### src/rtl/if_fetch_unit_if.sv
// Instruction-memory bus between the fetch stage and instruction memory.
// master = fetch side (drives requests), slave = memory side (drives responses).
//   req_valid/req_addr : fetch request, word-aligned 64-bit address
//   req_ready          : memory accepts the request this cycle
//   rsp_valid/rsp_data : in-order 32-bit instruction response
interface if_fetch_unit_if;
    logic        req_valid;
    logic [63:0] req_addr;
    logic        req_ready;
    logic        rsp_valid;
    logic [31:0] rsp_data;

    modport master (
        output req_valid,
        output req_addr,
        input  req_ready,
        input  rsp_valid,
        input  rsp_data
    );

    modport slave (
        input  req_valid,
        input  req_addr,
        output req_ready,
        output rsp_valid,
        output rsp_data
    );
endinterface

### src/rtl/if_fetch_unit.sv
// Instruction fetch stage: PC generation, credit-limited fetch requests,
// prefetch FIFO of in-order responses, redirect with stale-response drop.
// Ports:
//   clk, rst (async, active low)
//   imem         : if_fetch_unit_if.master, request/response bus
//   jump_en_i    : redirect from ex, jump_addr_i target
//   hold_i       : downstream stall, head is not popped
//   inst_o, inst_addr_o, inst_valid_o : FIFO head to if_id
//   misalign_o   : only with IFU_MISALIGN_TRAP_EN, pulses on a misaligned
//                  redirect; the stage then halts until an aligned redirect
// Optional feature macro: IFU_MISALIGN_TRAP_EN
module if_fetch_unit #(
    parameter logic [63:0] RESET_PC        = 64'h8000_0000,
    parameter int          FIFO_DEPTH      = 4,
    parameter int          MAX_OUTSTANDING = 2
) (
    input  logic         clk,
    input  logic         rst,
    if_fetch_unit_if.master imem,
    input  logic         jump_en_i,
    input  logic [63:0]  jump_addr_i,
    input  logic         hold_i,
    output logic [31:0]  inst_o,
    output logic [63:0]  inst_addr_o,
    output logic         inst_valid_o
`ifdef IFU_MISALIGN_TRAP_EN
    ,
    output logic         misalign_o
`endif
);

    localparam int PW = $clog2(FIFO_DEPTH);
    localparam int CW = $clog2(FIFO_DEPTH + 1) + 1;
    localparam logic [31:0] NOP = 32'h0000_0013;

    typedef logic [CW-1:0] cnt_t;
    typedef logic [PW-1:0] ptr_t;

    localparam cnt_t DEPTH_C = cnt_t'(FIFO_DEPTH);
    localparam cnt_t MAX_C   = cnt_t'(MAX_OUTSTANDING);

    typedef enum logic [1:0] {
        S_BOOT,
        S_RUN
`ifdef IFU_MISALIGN_TRAP_EN
        ,
        S_HALT
`endif
    } state_t;

    state_t      r_state;
    state_t      w_state_nxt;

    logic [63:0] r_fetch_pc;
    logic [63:0] r_rsp_pc;
    cnt_t        r_count;
    cnt_t        r_out;
    cnt_t        r_drop;
    ptr_t        r_wptr;
    ptr_t        r_rptr;

    logic [31:0] r_fifo_inst [FIFO_DEPTH];
    logic [63:0] r_fifo_addr [FIFO_DEPTH];

    logic [63:0] w_jaddr;
    logic        w_empty;
    logic        w_full;
    cnt_t        w_credit;
    logic        w_can_issue;
    logic        w_req_valid;
    logic        w_hs;
    logic        w_rsp;
    logic        w_push;
    logic        w_pop;
    logic        w_drop;
    cnt_t        w_out_nxt;

`ifdef IFU_MISALIGN_TRAP_EN
    logic        r_misalign;
    logic        w_misal;

    assign w_jaddr = jump_addr_i;
    assign w_misal = jump_en_i && (jump_addr_i[1:0] != 2'b00);
    assign misalign_o = r_misalign;
`else
    logic        w_unused_lo;

    // Low target bits are ignored: the target is forced word aligned.
    assign w_jaddr     = {jump_addr_i[63:2], 2'b00};
    assign w_unused_lo = ^jump_addr_i[1:0];
`endif

    assign w_empty = (r_count == '0);
    assign w_full  = (r_count == DEPTH_C);

    // FIFO slots already claimed: buffered entries plus live requests.
    // Requests that will be dropped do not need a slot.
    assign w_credit    = r_count + r_out - r_drop;
    assign w_can_issue = (r_out < MAX_C) && (w_credit < DEPTH_C);

    assign w_hs   = w_req_valid && imem.req_ready;
    assign w_rsp  = imem.rsp_valid;
    assign w_drop = w_rsp && (r_drop != '0);
    assign w_push = w_rsp && (r_drop == '0) && !jump_en_i;
    assign w_pop  = !w_empty && !hold_i && !jump_en_i;

    assign w_out_nxt = r_out + cnt_t'(w_hs) - cnt_t'(w_rsp);

    assign imem.req_valid = w_req_valid;
    assign imem.req_addr  = r_fetch_pc;

    assign inst_valid_o = !w_empty;
    assign inst_o       = w_empty ? NOP   : r_fifo_inst[r_rptr];
    assign inst_addr_o  = w_empty ? '0    : r_fifo_addr[r_rptr];

    always_ff @(posedge clk or negedge rst) begin
        if (!rst) begin
            r_state <= S_BOOT;
        end else begin
            r_state <= w_state_nxt;
        end
    end

    always_comb begin
        w_state_nxt = r_state;
        w_req_valid = 1'b0;
        unique case (r_state)
            S_BOOT: begin
                w_state_nxt = S_RUN;
            end
            S_RUN: begin
                w_req_valid = w_can_issue && !jump_en_i;
            end
`ifdef IFU_MISALIGN_TRAP_EN
            S_HALT: begin
                w_state_nxt = S_HALT;
            end
`endif
            default: begin
                w_state_nxt = S_BOOT;
            end
        endcase
        if (jump_en_i) begin
`ifdef IFU_MISALIGN_TRAP_EN
            w_state_nxt = w_misal ? S_HALT : S_RUN;
`else
            w_state_nxt = S_RUN;
`endif
        end
    end

    always_ff @(posedge clk or negedge rst) begin
        if (!rst) begin
            r_fetch_pc <= RESET_PC;
            r_rsp_pc   <= RESET_PC;
            r_count    <= '0;
            r_out      <= '0;
            r_drop     <= '0;
            r_wptr     <= '0;
            r_rptr     <= '0;
        end else begin
            r_out <= w_out_nxt;
            if (jump_en_i) begin
                r_fetch_pc <= w_jaddr;
                r_rsp_pc   <= w_jaddr;
                r_count    <= '0;
                r_wptr     <= '0;
                r_rptr     <= '0;
                // Everything still in flight after this cycle is stale.
                r_drop     <= w_out_nxt;
            end else begin
                if (w_hs) begin
                    r_fetch_pc <= r_fetch_pc + 64'd4;
                end
                if (w_push) begin
                    r_rsp_pc <= r_rsp_pc + 64'd4;
                    r_wptr   <= r_wptr + ptr_t'(1);
                end
                if (w_pop) begin
                    r_rptr <= r_rptr + ptr_t'(1);
                end
                r_count <= r_count + cnt_t'(w_push) - cnt_t'(w_pop);
                if (w_drop) begin
                    r_drop <= r_drop - cnt_t'(1);
                end
            end
        end
    end

    always_ff @(posedge clk) begin
        if (w_push) begin
            r_fifo_inst[r_wptr] <= imem.rsp_data;
            r_fifo_addr[r_wptr] <= r_rsp_pc;
        end
    end

`ifdef IFU_MISALIGN_TRAP_EN
    always_ff @(posedge clk or negedge rst) begin
        if (!rst) begin
            r_misalign <= 1'b0;
        end else begin
            r_misalign <= w_misal;
        end
    end
`endif

`ifndef SYNTHESIS
    always_ff @(posedge clk) begin
        if (rst) begin
            assert (!(w_rsp && (r_out == '0)))
                else $error("imem response with nothing outstanding");
            assert (!(w_push && w_full))
                else $error("prefetch FIFO overflow");
        end
    end
`endif

endmodule

### src/flat_wrapper.sv
// flat-port wrapper written by rule: the top's interface ports become plain ports
module if_fetch_unit_flat 
#(
    parameter logic [63:0] RESET_PC        = 64'h8000_0000,
    parameter int          FIFO_DEPTH      = 4,
    parameter int          MAX_OUTSTANDING = 2
)
  (clk, rst, jump_en_i, jump_addr_i, hold_i, inst_o, inst_addr_o, inst_valid_o, imem_req_valid, imem_req_addr, imem_req_ready, imem_rsp_valid, imem_rsp_data);
  if_fetch_unit_if imem_i ();
  input  logic clk;
  input  logic rst;
  input  logic jump_en_i;
  input  logic [63:0] jump_addr_i;
  input  logic hold_i;
  output logic [31:0] inst_o;
  output logic [63:0] inst_addr_o;
  output logic inst_valid_o;
  output wire logic [$bits(imem_i.req_valid)-1:0] imem_req_valid;
  output wire logic [$bits(imem_i.req_addr)-1:0] imem_req_addr;
  input wire logic [$bits(imem_i.req_ready)-1:0] imem_req_ready;
  input wire logic [$bits(imem_i.rsp_valid)-1:0] imem_rsp_valid;
  input wire logic [$bits(imem_i.rsp_data)-1:0] imem_rsp_data;
  assign imem_req_valid = imem_i.req_valid;
  assign imem_req_addr = imem_i.req_addr;
  assign imem_i.req_ready = imem_req_ready;
  assign imem_i.rsp_valid = imem_rsp_valid;
  assign imem_i.rsp_data = imem_rsp_data;
  if_fetch_unit #(.RESET_PC(RESET_PC), .FIFO_DEPTH(FIFO_DEPTH), .MAX_OUTSTANDING(MAX_OUTSTANDING)) u_core (.clk(clk), .rst(rst), .imem(imem_i), .jump_en_i(jump_en_i), .jump_addr_i(jump_addr_i), .hold_i(hold_i), .inst_o(inst_o), .inst_addr_o(inst_addr_o), .inst_valid_o(inst_valid_o));
endmodule
### config.mk
export PLATFORM = ihp-sg13g2
export DESIGN_NAME = if_fetch_unit_flat
export DESIGN_NICKNAME = d
export VERILOG_FILES = /design/src/rtl/if_fetch_unit_if.sv /design/src/rtl/if_fetch_unit.sv /design/src/flat_wrapper.sv
export SDC_FILE = /design/constraint.sdc
export NUM_CORES = 1
export LEC_CHECK = 0
export ABC_AREA = 1
export BUFFER_PORTS_ARGS = -buffer_cell sg13g2_buf_2
export CORE_MARGIN = 20
export CORE_UTILIZATION = 55
export CTS_BUF_LIST = sg13g2_buf_4 sg13g2_buf_8
export DETAILED_ROUTE_END_ITERATION = 8
export PLACE_DENSITY = 0.88
export SYNTH_ARGS = -nofsm -noshare
export SYNTH_HDL_FRONTEND = slang
export SYNTH_SLANG_ARGS = --single-unit
### constraint.sdc
create_clock -name clk -period 2.5 [get_ports clk]
set_input_delay 0.125 -clock clk [delete_from_list [all_inputs] [get_ports clk]]
set_output_delay 0.125 -clock clk [all_outputs]
set_load 0.02 [all_outputs]
### ihp-sg13g2_excerpts/config.mk
# Excerpt of ihp-sg13g2/config.mk
# The design's config.mk overrides what is set with ?=.
export DONT_USE_CELLS += \
sg13g2_lgcp_1 \
sg13g2_sighold \
sg13g2_slgcp_1 \
sg13g2_dfrbp_2
export IO_PLACER_V ?= Metal2
export IO_PLACER_H ?= Metal3
export MIN_ROUTING_LAYER    ?= Metal2
export MAX_ROUTING_LAYER    ?= Metal5
### ihp-sg13g2_excerpts/tech.lef
# Excerpt of ihp-sg13g2/lef/sg13g2_tech.lef
LAYER Metal1
  TYPE ROUTING ;
  DIRECTION HORIZONTAL ;
  PITCH 0.42 ;
  WIDTH 0.16 ;
END Metal1
LAYER Metal2
  TYPE ROUTING ;
  DIRECTION VERTICAL ;
  PITCH 0.48 ;
  WIDTH 0.20 ;
END Metal2
LAYER Metal3
  TYPE ROUTING ;
  DIRECTION HORIZONTAL ;
  PITCH 0.42 ;
  WIDTH 0.20 ;
END Metal3
LAYER Metal4
  TYPE ROUTING ;
  DIRECTION VERTICAL ;
  PITCH 0.48 ;
  WIDTH 0.20 ;
END Metal4
LAYER Metal5
  TYPE ROUTING ;
  DIRECTION HORIZONTAL ;
  PITCH 0.42 ;
  WIDTH 0.20 ;
END Metal5
# Excerpt of ihp-sg13g2/lef/sg13g2_stdcell.lef
SITE CoreSite
  CLASS CORE ;
  SIZE 0.48 BY 3.78 ;
END CoreSite
### ihp-sg13g2_excerpts/setRC.tcl
# Excerpt of ihp-sg13g2/setRC.tcl
# Resistance in kohm and capacitance in pF, per um of wire. Final timing uses extracted values instead.
set_layer_rc -layer Metal2 -resistance 2.53519E-03 -capacitance 1.69121E-04
set_layer_rc -layer Metal3 -resistance 1.54329E-03 -capacitance 1.82832E-04
set_layer_rc -layer Metal4 -resistance 6.31424E-04 -capacitance 1.66454E-04
set_layer_rc -layer Metal5 -resistance 6.84051E-04 -capacitance 8.57431E-05
set_wire_rc -signal -resistance 2.07259E-03 -capacitance 1.73072E-04
set_wire_rc -clock -resistance 2.48603E-03 -capacitance 1.44812E-04
### ihp-sg13g2_excerpts/cells.lib
/* Parts of the Liberty data used for synthesis and timing (excerpt, values as in the source).
   Cells: for some kinds of gate, the type with the most instances after synthesis of run 1. It also
   covers part of the worst setup path after synthesis of run 1. Some of that path's arcs have their
   delay table, with only the index points near the path's slews and loads. Further tables are
   examples, with their first few index points only. Other cells, attributes and tables are omitted.
   */
/* ihp-sg13g2/lib/sg13g2_stdcell_typ_1p20V_25C.lib */
library (sg13g2_stdcell_typ_1p20V_25C) {
  delay_model : table_lookup;
  capacitive_load_unit (1,pf);
  leakage_power_unit : "1pW";
  time_unit : "1ns";
  voltage_unit : "1V";
  nom_temperature : 25;
  nom_voltage : 1.2;
  operating_conditions (sg13g2_stdcell_typ_1p20V_25C) {
    process : 1;
    temperature : 25;
    voltage : 1.2;
  }
  lu_table_template (TIMING_DELAY_7x7ds1) {
    variable_1 : input_net_transition;
    variable_2 : total_output_net_capacitance;
  }
  power_lut_template (passive_POWER_7x1ds1) {
    variable_1 : input_transition_time;
  }
  cell (sg13g2_buf_1) {
    area : 7.2576;
    pin (X) {
      direction : "output";
      function : "A";
      timing () {
        related_pin : "A";
        timing_sense : positive_unate;
        timing_type : combinational;
        cell_fall (TIMING_DELAY_7x7ds1) {
          index_1 ("0.0186, 0.0966");
          index_2 ("0.001, 0.0234");
          values ( \
            "0.0526983, 0.107891", \
            "0.0854813, 0.142136" \
          );
        }
      }
    }
    pin (A) {
      direction : "input";
      capacitance : 0.00226339;
    }
  }
  cell (sg13g2_dfrbpq_1) {
    area : 48.9888;
    cell_leakage_power : 510.516;
    pin (Q) {
      direction : "output";
      function : "IQ";
      timing () {
        related_pin : "CLK";
        timing_sense : non_unate;
        timing_type : rising_edge;
        cell_rise (TIMING_DELAY_7x7ds1) {
          index_1 ("0.0186, 0.0966");
          index_2 ("0.001, 0.0234, 0.039");
          values ( \
            "0.156312, 0.221556, 0.264872", \
            "0.193883, 0.259702, 0.303134" \
          );
        }
      }
    }
    pin (CLK) {
      direction : "input";
      capacitance : 0.00276968;
      internal_power () {
        rise_power (passive_POWER_7x1ds1) {
          index_1 ("0.0186, 0.0966");
          values ( \
            "0.0110468, 0.0106605" \
          );
        }
      }
    }
    pin (D) {
      direction : "input";
      capacitance : 0.00141962;
    }
    pin (RESET_B) {
      direction : "input";
      capacitance : 0.00508666;
    }
    ff (IQ,IQN) {
      clear : "RESET_B'";
      clocked_on : "CLK";
      next_state : "D";
    }
  }
  cell (sg13g2_inv_1) {
    area : 5.4432;
    pin (Y) {
      direction : "output";
      function : "!(A)";
      timing () {
        related_pin : "A";
        timing_sense : negative_unate;
        timing_type : combinational;
        cell_fall (TIMING_DELAY_7x7ds1) {
          index_1 ("0.0186, 0.0966, 0.174");
          index_2 ("0.001, 0.0234");
          values ( \
            "0.0198838, 0.0721482", \
            "0.0396842, 0.11785", \
            "0.0504068, 0.151895" \
          );
        }
      }
    }
    pin (A) {
      direction : "input";
      capacitance : 0.00286745;
    }
  }
  cell (sg13g2_nand2_1) {
    area : 7.2576;
    cell_leakage_power : 81.2456;
    pin (Y) {
      direction : "output";
      function : "!(A*B)";
    }
    pin (A) {
      direction : "input";
      capacitance : 0.00288593;
    }
    pin (B) {
      direction : "input";
      capacitance : 0.00297812;
    }
  }
  cell (sg13g2_nand2_2) {
    area : 10.8864;
    pin (Y) {
      direction : "output";
      function : "!(A*B)";
      timing () {
        related_pin : "A";
        timing_sense : negative_unate;
        timing_type : combinational;
        cell_fall (TIMING_DELAY_7x7ds1) {
          index_1 ("0.0186, 0.0966, 0.174");
          index_2 ("0.001, 0.0468, 0.078");
          values ( \
            "0.027759, 0.128487, 0.194985", \
            "0.0486642, 0.169885, 0.237191", \
            "0.0604594, 0.205843, 0.277278" \
          );
        }
      }
    }
    pin (A) {
      direction : "input";
      capacitance : 0.00559162;
    }
    pin (B) {
      direction : "input";
      capacitance : 0.00571313;
    }
  }
  cell (sg13g2_nor3_2) {
    area : 16.3296;
    pin (Y) {
      direction : "output";
      function : "!(A+B+C)";
      timing () {
        related_pin : "C";
        timing_sense : negative_unate;
        timing_type : combinational;
        cell_rise (TIMING_DELAY_7x7ds1) {
          index_1 ("0.0186, 0.0966");
          index_2 ("0.001, 0.0468");
          values ( \
            "0.0462979, 0.253526", \
            "0.0695274, 0.282839" \
          );
        }
      }
    }
    pin (A) {
      direction : "input";
      capacitance : 0.00575969;
    }
    pin (B) {
      direction : "input";
      capacitance : 0.0057518;
    }
    pin (C) {
      direction : "input";
      capacitance : 0.00557185;
    }
  }
  cell (sg13g2_o21ai_1) {
    area : 9.072;
    cell_leakage_power : 126.64;
    pin (Y) {
      direction : "output";
      function : "!((A1+A2)*B1)";
    }
    pin (A1) {
      direction : "input";
      capacitance : 0.00337155;
    }
    pin (A2) {
      direction : "input";
      capacitance : 0.0033406;
    }
    pin (B1) {
      direction : "input";
      capacitance : 0.00320963;
    }
  }
}
## After elaboration in Yosys (flattened, before gate mapping)

Memory sizes are Yosys's and may differ from the RTL's.
Index checks and enable logic that the tools add are counted.

| storage, ports and cells | value |
|---|---|
| logic and storage cells | 62 |
| latch bits | 0 |
| memories | 2 |
| memory bits (read-only) | 0 |
| register bits | 146 |
| input bits | 102 |
| memory bits (writable) | 384 |

Memory list:

| name | words | bits a word | read ports | clocked after memory_dff | write ports | RTL line | text |
|---|---|---|---|---|---|---|---|
| u_core.r_fifo_addr | 4 | 64 | 1 | 0 | 1 | if_fetch_unit.sv:63 | `logic [63:0] r_fifo_addr [FIFO_DEPTH];` |
| u_core.r_fifo_inst | 4 | 32 | 1 | 0 | 1 | if_fetch_unit.sv:62 | `logic [31:0] r_fifo_inst [FIFO_DEPTH];` |

| cells by class | value |
|---|---|
| multipliers | 0 |
| shift operators | 0 |
| eq/ne operators | 2 |
| mux-type cells | 18 |
| $lt $le $gt $ge | 2 |
| div/mod/pow operators | 0 |
| add/sub/neg operators | 11 |
| bitwise logic cells | 0 |
| reductions and logical operators | 19 |

Operators with widths:

| cell | count |
|---|---|
| $mux W64 | 5 |
| $add A64 B3 Y64 const B | 2 |
| $mux W32 | 1 |
| $mux W4 | 3 |
| $mux W2 | 5 |
| $add A4 B1 Y4 | 2 |
| $logic_and A1 B1 Y1 | 8 |
| $logic_not A4 Y1 | 2 |
| $reduce_bool A2 Y1 | 4 |
| $sub A4 B1 Y4 | 2 |
| $add A2 B1 Y2 const B | 2 |
| $add A4 B4 Y4 | 1 |
| $lt A4 B2 Y1 const B | 1 |
| $lt A4 B3 Y1 const B | 1 |
| $pmux W2 S2 | 1 |
| $reduce_bool A4 Y1 | 1 |
| $sub A4 B1 Y4 const B | 1 |
| $sub A4 B4 Y4 | 1 |
| $logic_not A1 Y1 | 3 |
| $mux W1 | 3 |
| $eq A2 B1 Y1 const B | 1 |
| $logic_not A2 Y1 | 1 |
| $ne A2 B2 Y1 const B | 1 |

## Logic depth before layout (Yosys ltp)

Gate-level depths: netlist of run 1.

| logic depth | value |
|---|---|
| depth in word-level cells | 10 |
| depth in mapped cells | 27 |
| depth with buffers taken out | 22 |

## Least setup slack after synthesis of run 1

Ideal clock, no wire load.

| timing | value |
|---|---|
| kind | reg2reg |
| start point | register u_core.r_fetch_pc[2], in the netlist u_core.imem.req_addr[2] |
| end point | register u_core.r_fetch_pc[63], in the netlist u_core.imem.req_addr[63] |
| slack | -0.120 ns |
| data arrival time | 2.500 ns |
| stages on the path, launching flop included | 27 |
| period minus slack after synthesis | 2.620 ns |
| library setup time | 0.121 ns |
| buffers on the path | 4 |
| cell sequence | dfrbpq_1 > buf_2 > nand2_2 > nor2b_2 > nand4_1 > buf_2 > nor2_2 > nand2_1 > nor2_2 > nand2_1 > nor2_2 > nand2_1 > nor4_1 > nand2_1 > nor2_1 > inv_1 > nor3_2 > nand4_1 > buf_1 > nor3_1 > nand4_1 > buf_1 > nor3_2 > nand3_1 > xnor2_1 > nand2_1 > nand2_1 |

| between the ends | value |
|---|---|
| longest elaborated chain between the ends | 3 |

RTL lines:

| what | RTL line | text |
|---|---|---|
| start, declared | if_fetch_unit.sv:54 | `logic [63:0] r_fetch_pc;` |
| start signal, assigned | if_fetch_unit.sv:164 | `r_fetch_pc <= w_jaddr;` |
| start signal, assigned | if_fetch_unit.sv:173 | `r_fetch_pc <= r_fetch_pc + 64'd4;` |
| $add A64 B3 Y64 | if_fetch_unit.sv:173 |  |
| $mux W64 | if_fetch_unit.sv:172 | `if (w_hs) begin` |
| $mux W64 | if_fetch_unit.sv:163 | `if (jump_en_i) begin` |

No other way between the ends. The select of a mux whose other input is x is not followed.
A chain may end at the register's enable or synchronous reset.

## Worst setup path in the final report of run 1

| timing | value |
|---|---|
| start point | register u_core.r_rsp_pc[4] |
| end point | register u_core.r_rsp_pc[62] |

| between the ends | value |
|---|---|
| longest elaborated chain between the ends | 3 |

RTL lines:

| what | RTL line | text |
|---|---|---|
| start, declared | if_fetch_unit.sv:55 | `logic [63:0] r_rsp_pc;` |
| start signal, assigned | if_fetch_unit.sv:165 | `r_rsp_pc <= w_jaddr;` |
| start signal, assigned | if_fetch_unit.sv:176 | `r_rsp_pc <= r_rsp_pc + 64'd4;` |
| $add A64 B3 Y64 | if_fetch_unit.sv:176 |  |
| $mux W64 | if_fetch_unit.sv:175 | `if (w_push) begin` |
| $mux W64 | if_fetch_unit.sv:163 |  |

No other way between the ends. The select of a mux whose other input is x is not followed.

## Cells and area after synthesis of run 1, for the excerpt's cell types

Cells by type:

| cell | count | area (um^2) |
|---|---|---|
| o21ai_1 | 574 | 5207.3 |
| nand2_1 | 561 | 4071.5 |
| dfrbpq_1 | 517 | 25327.2 |
| inv_1 | 301 | 1638.4 |
| buf_1 | 263 | 1908.7 |
| nor3_2 | 10 | 163.3 |
| nand2_2 | 9 | 98.0 |
| other types (24) | 1001 | 9576.6 |
| total | 3236 | 47991.1 |

## Slew, load and delay along the worst setup path after synthesis of run 1

Ideal clock, no wire load.

| start of the path | value |
|---|---|
| kind | reg2reg |
| clock arrival at the launching flip-flop | 0.0000 ns |

Arc by arc:

| cell | arc | edges | input transition (ns) | fanout | load (pF) | arc delay (ns) | arrival at the output (ns) |
|---|---|---|---|---|---|---|---|
| dfrbpq_1 | CLK -> Q | rise -> rise | 0.0000 | 2 | 0.0227 | 0.2103 | 0.2103 |
| buf_2 | A -> X | rise -> rise | 0.1003 | 4 | 0.0180 | 0.1211 | 0.3314 |
| nand2_2 | A -> Y | rise -> fall | 0.0506 | 2 | 0.0106 | 0.0591 | 0.3906 |
| nor2b_2 | A -> Y | fall -> rise | 0.0571 | 4 | 0.0139 | 0.0813 | 0.4719 |
| nand4_1 | A -> Y | rise -> fall | 0.0804 | 1 | 0.0026 | 0.0908 | 0.5627 |
| buf_2 | A -> X | fall -> fall | 0.0764 | 4 | 0.0147 | 0.1066 | 0.6693 |
| nor2_2 | B -> Y | fall -> rise | 0.0371 | 2 | 0.0080 | 0.0584 | 0.7277 |
| nand2_1 | A -> Y | rise -> fall | 0.0542 | 2 | 0.0105 | 0.0841 | 0.8118 |
| nor2_2 | B -> Y | fall -> rise | 0.0827 | 3 | 0.0110 | 0.0832 | 0.8950 |
| nand2_1 | A -> Y | rise -> fall | 0.0726 | 2 | 0.0105 | 0.0914 | 0.9864 |
| nor2_2 | B -> Y | fall -> rise | 0.0784 | 4 | 0.0166 | 0.1016 | 1.0880 |
| nand2_1 | A -> Y | rise -> fall | 0.0932 | 2 | 0.0056 | 0.0747 | 1.1627 |
| (+3 left out) | n/a | n/a | n/a | n/a | n/a | n/a | n/a |
| inv_1 | A -> Y | rise -> fall | 0.0728 | 1 | 0.0054 | 0.0475 | 1.4570 |
| nor3_2 | C -> Y | fall -> rise | 0.0332 | 4 | 0.0118 | 0.0998 | 1.5569 |
| nand4_1 | A -> Y | rise -> fall | 0.1156 | 1 | 0.0022 | 0.0983 | 1.6552 |
| buf_1 | A -> X | fall -> fall | 0.0782 | 4 | 0.0135 | 0.1091 | 1.7642 |
| nor3_1 | C -> Y | fall -> rise | 0.0520 | 2 | 0.0058 | 0.1094 | 1.8736 |
| nand4_1 | A -> Y | rise -> fall | 0.1158 | 1 | 0.0022 | 0.0983 | 1.9719 |
| buf_1 | A -> X | fall -> fall | 0.0782 | 3 | 0.0133 | 0.1087 | 2.0806 |
| nor3_2 | C -> Y | fall -> rise | 0.0515 | 5 | 0.0168 | 0.1285 | 2.2091 |
| nand3_1 | A -> Y | rise -> fall | 0.1430 | 1 | 0.0051 | 0.1080 | 2.3171 |
| xnor2_1 | B -> Y | fall -> fall | 0.0861 | 1 | 0.0028 | 0.1074 | 2.4245 |
| nand2_1 | A -> Y | fall -> rise | 0.0473 | 1 | 0.0029 | 0.0366 | 2.4611 |
| nand2_1 | A -> Y | rise -> fall | 0.0414 | 1 | 0.0014 | 0.0387 | 2.4998 |

| at the end point | value |
|---|---|
| data arrival time | 2.4998 ns |
| data required time | 2.3795 ns |
| slack | -0.1204 ns |

==> impl_metrics.ini, run 1 <==
[worst_setup_path]
cp_cell_sequence = nand3_1 > nor3_2 > nand4_1 > nor3_2 > nand4_1 > nor3_2 > nand4_1 > nor3_2 > nand3_1 > nor2_2 > nand2_2 > nor2_2 > nand3_1 > nor2_2 > nand2_2 > nor2_2 > nand2_2 > o21ai_1 > nand3_1 > nand2_2
critPathArrivalTime_ns = 3.17
ff2ff_path_depth = 20
crit_fanout = 4
cp_top_family = simple AND/OR/NAND/NOR gates
end_kind = flip-flop
crit_type = reg2reg
r2r_setup_slack_ns = -0.44
r2r_end = u_core.r_rsp_pc[62]
required_ns = 2.74
critical_path.slowest_cell = nand4_1
r2r-start = u_core.r_rsp_pc[4]
start_kind = flip-flop
critPathBufInv = 0
critPathMaxStageDelay_ns = 0.22

[cells_and_area]
n_fill_cell = 3798
area_growth_pct = 22.95
final_nets = 4417
fin_cells = 4329
antenna_cells = 0
drive_above_1_share_pct = 11.50
regArea_mm2 = 0.02533
post-route-util_pct = 68.68
multiInputGateArea_mm2 = 0.01918

[sta]
rsz0062_at_grt = yes
max_freq_mhz = 340.3
worst_clock_skew_ns = 0.01317
drv_fanout = 1
setup_viol = 50
hold_viol = 0
fin_crit_ns = 2.938
worstMarginPinSlew_ns = 0.3633
whs_ns = 0.03150
period_share_pct = 117.5
relSlewSlack_pct = 85.51
postLayoutSetupSlackWorst_ns = -0.4384
finalMaxSlewViolations = 0
tns_ns = -9.750

[clocking]
worstSkewPairLatency_ns = 0.36
clk_path_buf_depth = 3
h-tree-depth = 4
clkSlewWorstSetupHoldPaths_ns = 0.04
cts.sinks = 517
cts_root_buf = buf_8
numCtsBuffers = 82
cts_tree = built

[die]
rows = 77
start_util_pct = 55.86
taps = 0
die-area_mm2 = 0.1125
fp.dieH_um = 335.4
die_w_um = 335.4
core_region_area_mm2 = 0.08592
boundaryPins = 264

[power_and_ir_drop]
power_leakage_nw = 2090
power_density_mw_per_mm2 = 446.4
ir_drop_v = 0.02319

[min_path]
hold_start = imem_rsp_data[26]
holdCritPathClass = in2reg
hold_end = u_core.r_fifo_inst[2][26]
hold_path_depth = 3

[place]
portBuffers = 257
place_ws_ns = -0.1002
finalWeightedCongestion = 0.5635
hpwl_mm = 81.43
dpl.cell_count = 3999

[routing]
drtIter0Drc = 1949
drc = 0
routed_via_density = 6.129
ant_nets = 0
wl_per_cell_um = 26.46
dr.pass1.iters = 6
drt_wl_total_mm = 114.5
vias = 26533

[logic_synthesis]
synth_common_cells = o21ai_1, nand2_1, dfrbpq_1, inv_1, buf_1
yosysTopAreaCell = dfrbpq_1
synth-main-ff-cell = dfrbpq_1
synthMostInstantiatedCell = o21ai_1
synthTopCellsByArea = dfrbpq_1, o21ai_1, nand2_1
synth_cell_types = 31
syn_avg_cell_area_um2 = 14.83
syn-instance-count = 3236
post-synth-top-area-fraction_pct = 52.77
syn_area_mm2 = 0.04799
ys_seq_area_share_pct = 52.77
yosys_warnings = 1
synth_seq_cells = 517

[grt]
grt_overflow_total = 0
grt_usage_pct = 12.67
first_global_vias = 25086
antenna_found_initial = 0
grt_pass1_wl_mm = 172.1
grt_start_max_net_pins = 17

[run_status]
violations = fanout limit, setup timing
status = complete, but fails checks

[run]
maxCapViolCount = 0
==> tightest hold or removal path, cell delays in order <==
cell and delay [ns]:
buf_2 0.06, inv_1 0.08, o21ai_1 0.08
==> logic make-up after synthesis <==
logic type             after synthesis  share of synthesized area (%)
AO/OA/AOI/OAI                      927                          17.90
XOR/XNOR                            56                          1.694
buffers and inverters              581                          7.781
flip-flops                         517                          52.77
other                                2                        0.03025
AND/OR/NAND/NOR                   1153                          19.82
==> layout by cell type (no fill, tap or decap), types with 75 or more instances in the layout <==
master / count
buf_8: 99
a21oi_1: 253
nand2b_1: 191
a22oi_1: 91
buf_1: 510
o21ai_1: 574
tiehi: 377
nand3_1: 186
inv_1: 296
dfrbpq_1: 515
nand2_1: 548
dlygate4sd3_1: 75
buf_2: 297
==> registers in the layout (all words and copies together) (netlist names) <==
signal and flops:
u_core.imem.req_addr 62, u_core.r_count 4, u_core.r_drop 4, u_core.r_fifo_addr 248
u_core.r_fifo_inst 128, u_core.r_out 4, u_core.r_rptr 2, u_core.r_rsp_pc 62
u_core.r_state 1, u_core.r_wptr 2
==> where the power goes <==
| part | total (mW) | switching (mW) | internal [mW] |
|---|---|---|---|
| combinational | 7.08 | 4.49 | 2.59 |
| sequential | 14.2 | 0.723 | 13.5 |
| clock | 5.05 | 2.17 | 2.88 |
==> metrics by stage <==
stage | cell area (µm²) | power, mW
CTS | 58560 | 26.17
global route | 59010 | 27.45
finish | 59010 | 26.34
global placement | 54020 | 20.83
detailed placement | 54020 | 21.07
floorplan | 50790 | 18.48
==> how the worst max path moves through the flow <==
stage,startpoint,to,slack [ns],cells past startpoint
global route,u_core.r_rsp_pc[4],u_core.r_rsp_pc[62],-0.57,20
CTS,u_core.imem.req_addr[2],u_core.imem.req_addr[44],-0.04,25
finish,u_core.r_rsp_pc[4],u_core.r_rsp_pc[62],-0.44,20
floorplan,u_core.r_rsp_pc[2],u_core.r_rsp_pc[61],-0.12,26
global placement,u_core.imem.req_addr[3],u_core.imem.req_addr[59],-0.01,24
detailed placement,u_core.imem.req_addr[3],u_core.imem.req_addr[60],-0.10,25
==> cell type report <==
type	count	area share [%]
clock buffers	98	3.917
inverters	309	2.890
multi-input cells	2136	32.50
flip-flops and latches	517	42.93
tie cells	381	4.686
repair buffers	888	13.08
==> repair_timing <==
action | CTS | global route
pin swaps | 18 | 42
setup endpoints to repair | 21 | 71
setup buffers | 154 | 61
cloned | 0 | 0
resized for setup | 13 | 61
hold buffers | 65 | 10
endpoints found under the hold margin | 126 | 28
==> routing by layer <==
layer	track usage, %	vias to the layer above	wire, µm
Metal3	19.87	1629	49970
Metal1	-	12880	-
Metal2	30.68	11986	53810
Metal5	0.003037	-	247
Metal4	1.376	38	10490
Note: power is estimated with default switching activity, not from simulation.
==> run 2: changes to the inputs <==
--- a/config.mk
+++ b/config.mk
@@ -7,11 +7,11 @@
 export LEC_CHECK = 0
 export ABC_AREA = 1
 export BUFFER_PORTS_ARGS = -buffer_cell sg13g2_buf_2
-export CORE_MARGIN = 20
 export CORE_UTILIZATION = 55
 export CTS_BUF_LIST = sg13g2_buf_4 sg13g2_buf_8
 export DETAILED_ROUTE_END_ITERATION = 8
 export PLACE_DENSITY = 0.88
+export SKIP_CTS_REPAIR_TIMING = 1
 export SYNTH_ARGS = -nofsm -noshare
 export SYNTH_HDL_FRONTEND = slang
 export SYNTH_SLANG_ARGS = --single-unit
==> impl_metrics.ini, run 2 (synthesized netlist as in run 1, its figures left out) <==
[run_status]
status = complete, but fails checks
violations = fanout limit, setup timing

[place]
portBuffers = 257
place_ws_ns = -0.08463
place_area_mm2 = 0.05405
finalWeightedCongestion = 0.5720
hpwl_mm = 82.03

[clocking]
cts_root_buf = buf_8
h-tree-depth = 4
clkSlewWorstSetupHoldPaths_ns = 0.03
clk_path_buf_depth = 3
cts_tree = built
worstSkewPairLatency_ns = 0.35
cts.sinks = 517
numCtsBuffers = 82

[cells_and_area]
final_nets = 4295
largest_register_ffs = 248
fin_area_mm2 = 0.05799
mostFrequentLayoutCell = o21ai_1
top_regs = u_core.r_fifo_addr (248), u_core.r_fifo_inst (128)
drive_above_1_share_pct = 11.03
final_cell_mix = o21ai_1, nand2_1, dfrbpq_1
post-route-util_pct = 67.60
largest_register = u_core.r_fifo_addr
area_growth_pct = 20.82
antenna_cells = 0

[grt]
grt_overflow_total = 0
grt_pass1_wl_mm = 162.4
grt_start_max_net_pins = 17
first_global_vias = 24165
antenna_found_initial = 0
grt_usage_pct = 12.30

[worst_setup_path]
critPathLaunch = u_core.r_rsp_pc[4]
critical_path.slowest_cell = dfrbpq_2
crit_fanout = 6
critPathArrivalTime_ns = 2.91
crit_type = reg2reg
r2r_setup_slack_ns = -0.18
end_kind = flip-flop
r2r_end = u_core.r_rsp_pc[61]
critPathMaxStageDelay_ns = 0.19
crit_path_end = u_core.r_rsp_pc[61]
required_ns = 2.73
ff2ff_path_depth = 20
cp_cell_sequence = nand3_1 > nor3_2 > nand4_1 > nor3_2 > nand4_1 > nor3_2 > nand4_1 > nor3_2 > nand3_1 > nor2_2 > nand2_2 > nor2_2 > nand3_1 > nor2_2 > nand2_2 > nor2_2 > nand3_1 > o21ai_1 > nand2_2 > nand2_2
r2r-start = u_core.r_rsp_pc[4]
start_kind = flip-flop

[sta]
max_freq_mhz = 373.2
setup_viol = 23
worstMarginPinSlew_ns = 0.4046
drv_fanout = 1
hold_viol = 0
finalMaxSlewViolations = 0
relSlewSlack_pct = 83.86
rsz0062_at_grt = yes
period_share_pct = 107.2
worst_clock_skew_ns = 0.01512
fin_crit_ns = 2.680
postLayoutSetupSlackWorst_ns = -0.1796

[power_and_ir_drop]
ir_drop_v = 0.02401
power_density_mw_per_mm2 = 452.0
power_leakage_nw = 2111

[die]
core_region_area_mm2 = 0.08578
taps = 0
start_util_pct = 55.95
rows = 77
die_w_um = 330.4
die-area_mm2 = 0.1092
boundaryPins = 264
fp.dieH_um = 330.4

[routing]
drt_wl_total_mm = 108.7
routed_via_density = 6.029
ant_nets = 0
drc = 0
drtIter0Drc = 1752
vias = 25368
wl_per_cell_um = 25.82
dr.pass1.iters = 5

[run]
maxCapViolCount = 0

[min_path]
holdCritPathClass = in2reg
run 2: cell types whose count changed in the layout (fill, tap and decap cells not counted), sizes merged:
cell         before  now
buf             911  791
dlygate4sd3      75   72
inv             309  311
run 2: routing by layer:
metal	track usage, %	vias to the layer above	routed length (µm)
Metal1	-	12649	-
Metal2	29.57	11548	53390
Metal4	0.4032	23	6968
Metal3	20.04	1148	48150
Metal5	0.02847	-	145
run 2: through the flow:
step            TNS, ns  hold slack, ns  power, mW  std cells
4_1_cts         -0.7336        -0.08108      26.08       4102
3_3_place_gp   -0.02208          0.2745      20.81       4003
5_1_grt          -8.492      -0.0003093      27.36       4208
3_5_place_dp    -0.4730          0.2789      21.10       4003
6_report         -2.301         0.02492      26.21       4208
2_1_floorplan   -0.4347          0.2220      18.48       3615
run 2: worst max-delay path, delay by kind of cell, from the launching register on:
family | cells | cell delay (ns)
and+or+nand+nor | 19 | 2.25
DFF | 1 | 0.19
AOI/OAI and AO/OA | 1 | 0.14
run 2: how the worst min path moves through the flow:
stage | startpoint | end | depth (start not counted)
floorplan | rst | u_core.imem.req_addr[10] | 0
finish | imem_rsp_data[7] | u_core.r_fifo_inst[0][7] | 3
detailed placement | u_core.r_fifo_addr[1][4] | u_core.r_fifo_addr[1][4] | 2
global route | imem_rsp_data[5] | u_core.r_fifo_inst[2][5] | 3
CTS | jump_addr_i[20] | u_core.imem.req_addr[20] | 3
global placement | u_core.r_fifo_inst[0][18] | u_core.r_fifo_inst[0][18] | 2
run 2: final cells by class:
type | count | area (µm²)
clock buffers | 97 | 2288
clock inverters | 2 | 12.70
fillers | 3956 | 27790
inverters | 309 | 1713
multi-input cells | 2136 | 19090
flip-flops and latches | 517 | 25330
tie cells | 381 | 2765
repair buffers | 766 | 6789
run 2: report_power, final:
part,switching (mW),internal (mW),total [mW]
clock,2.14,2.85,4.99
combinational,4.45,2.57,7.01
sequential,0.717,13.5,14.2
total,7.30,18.9,26.2
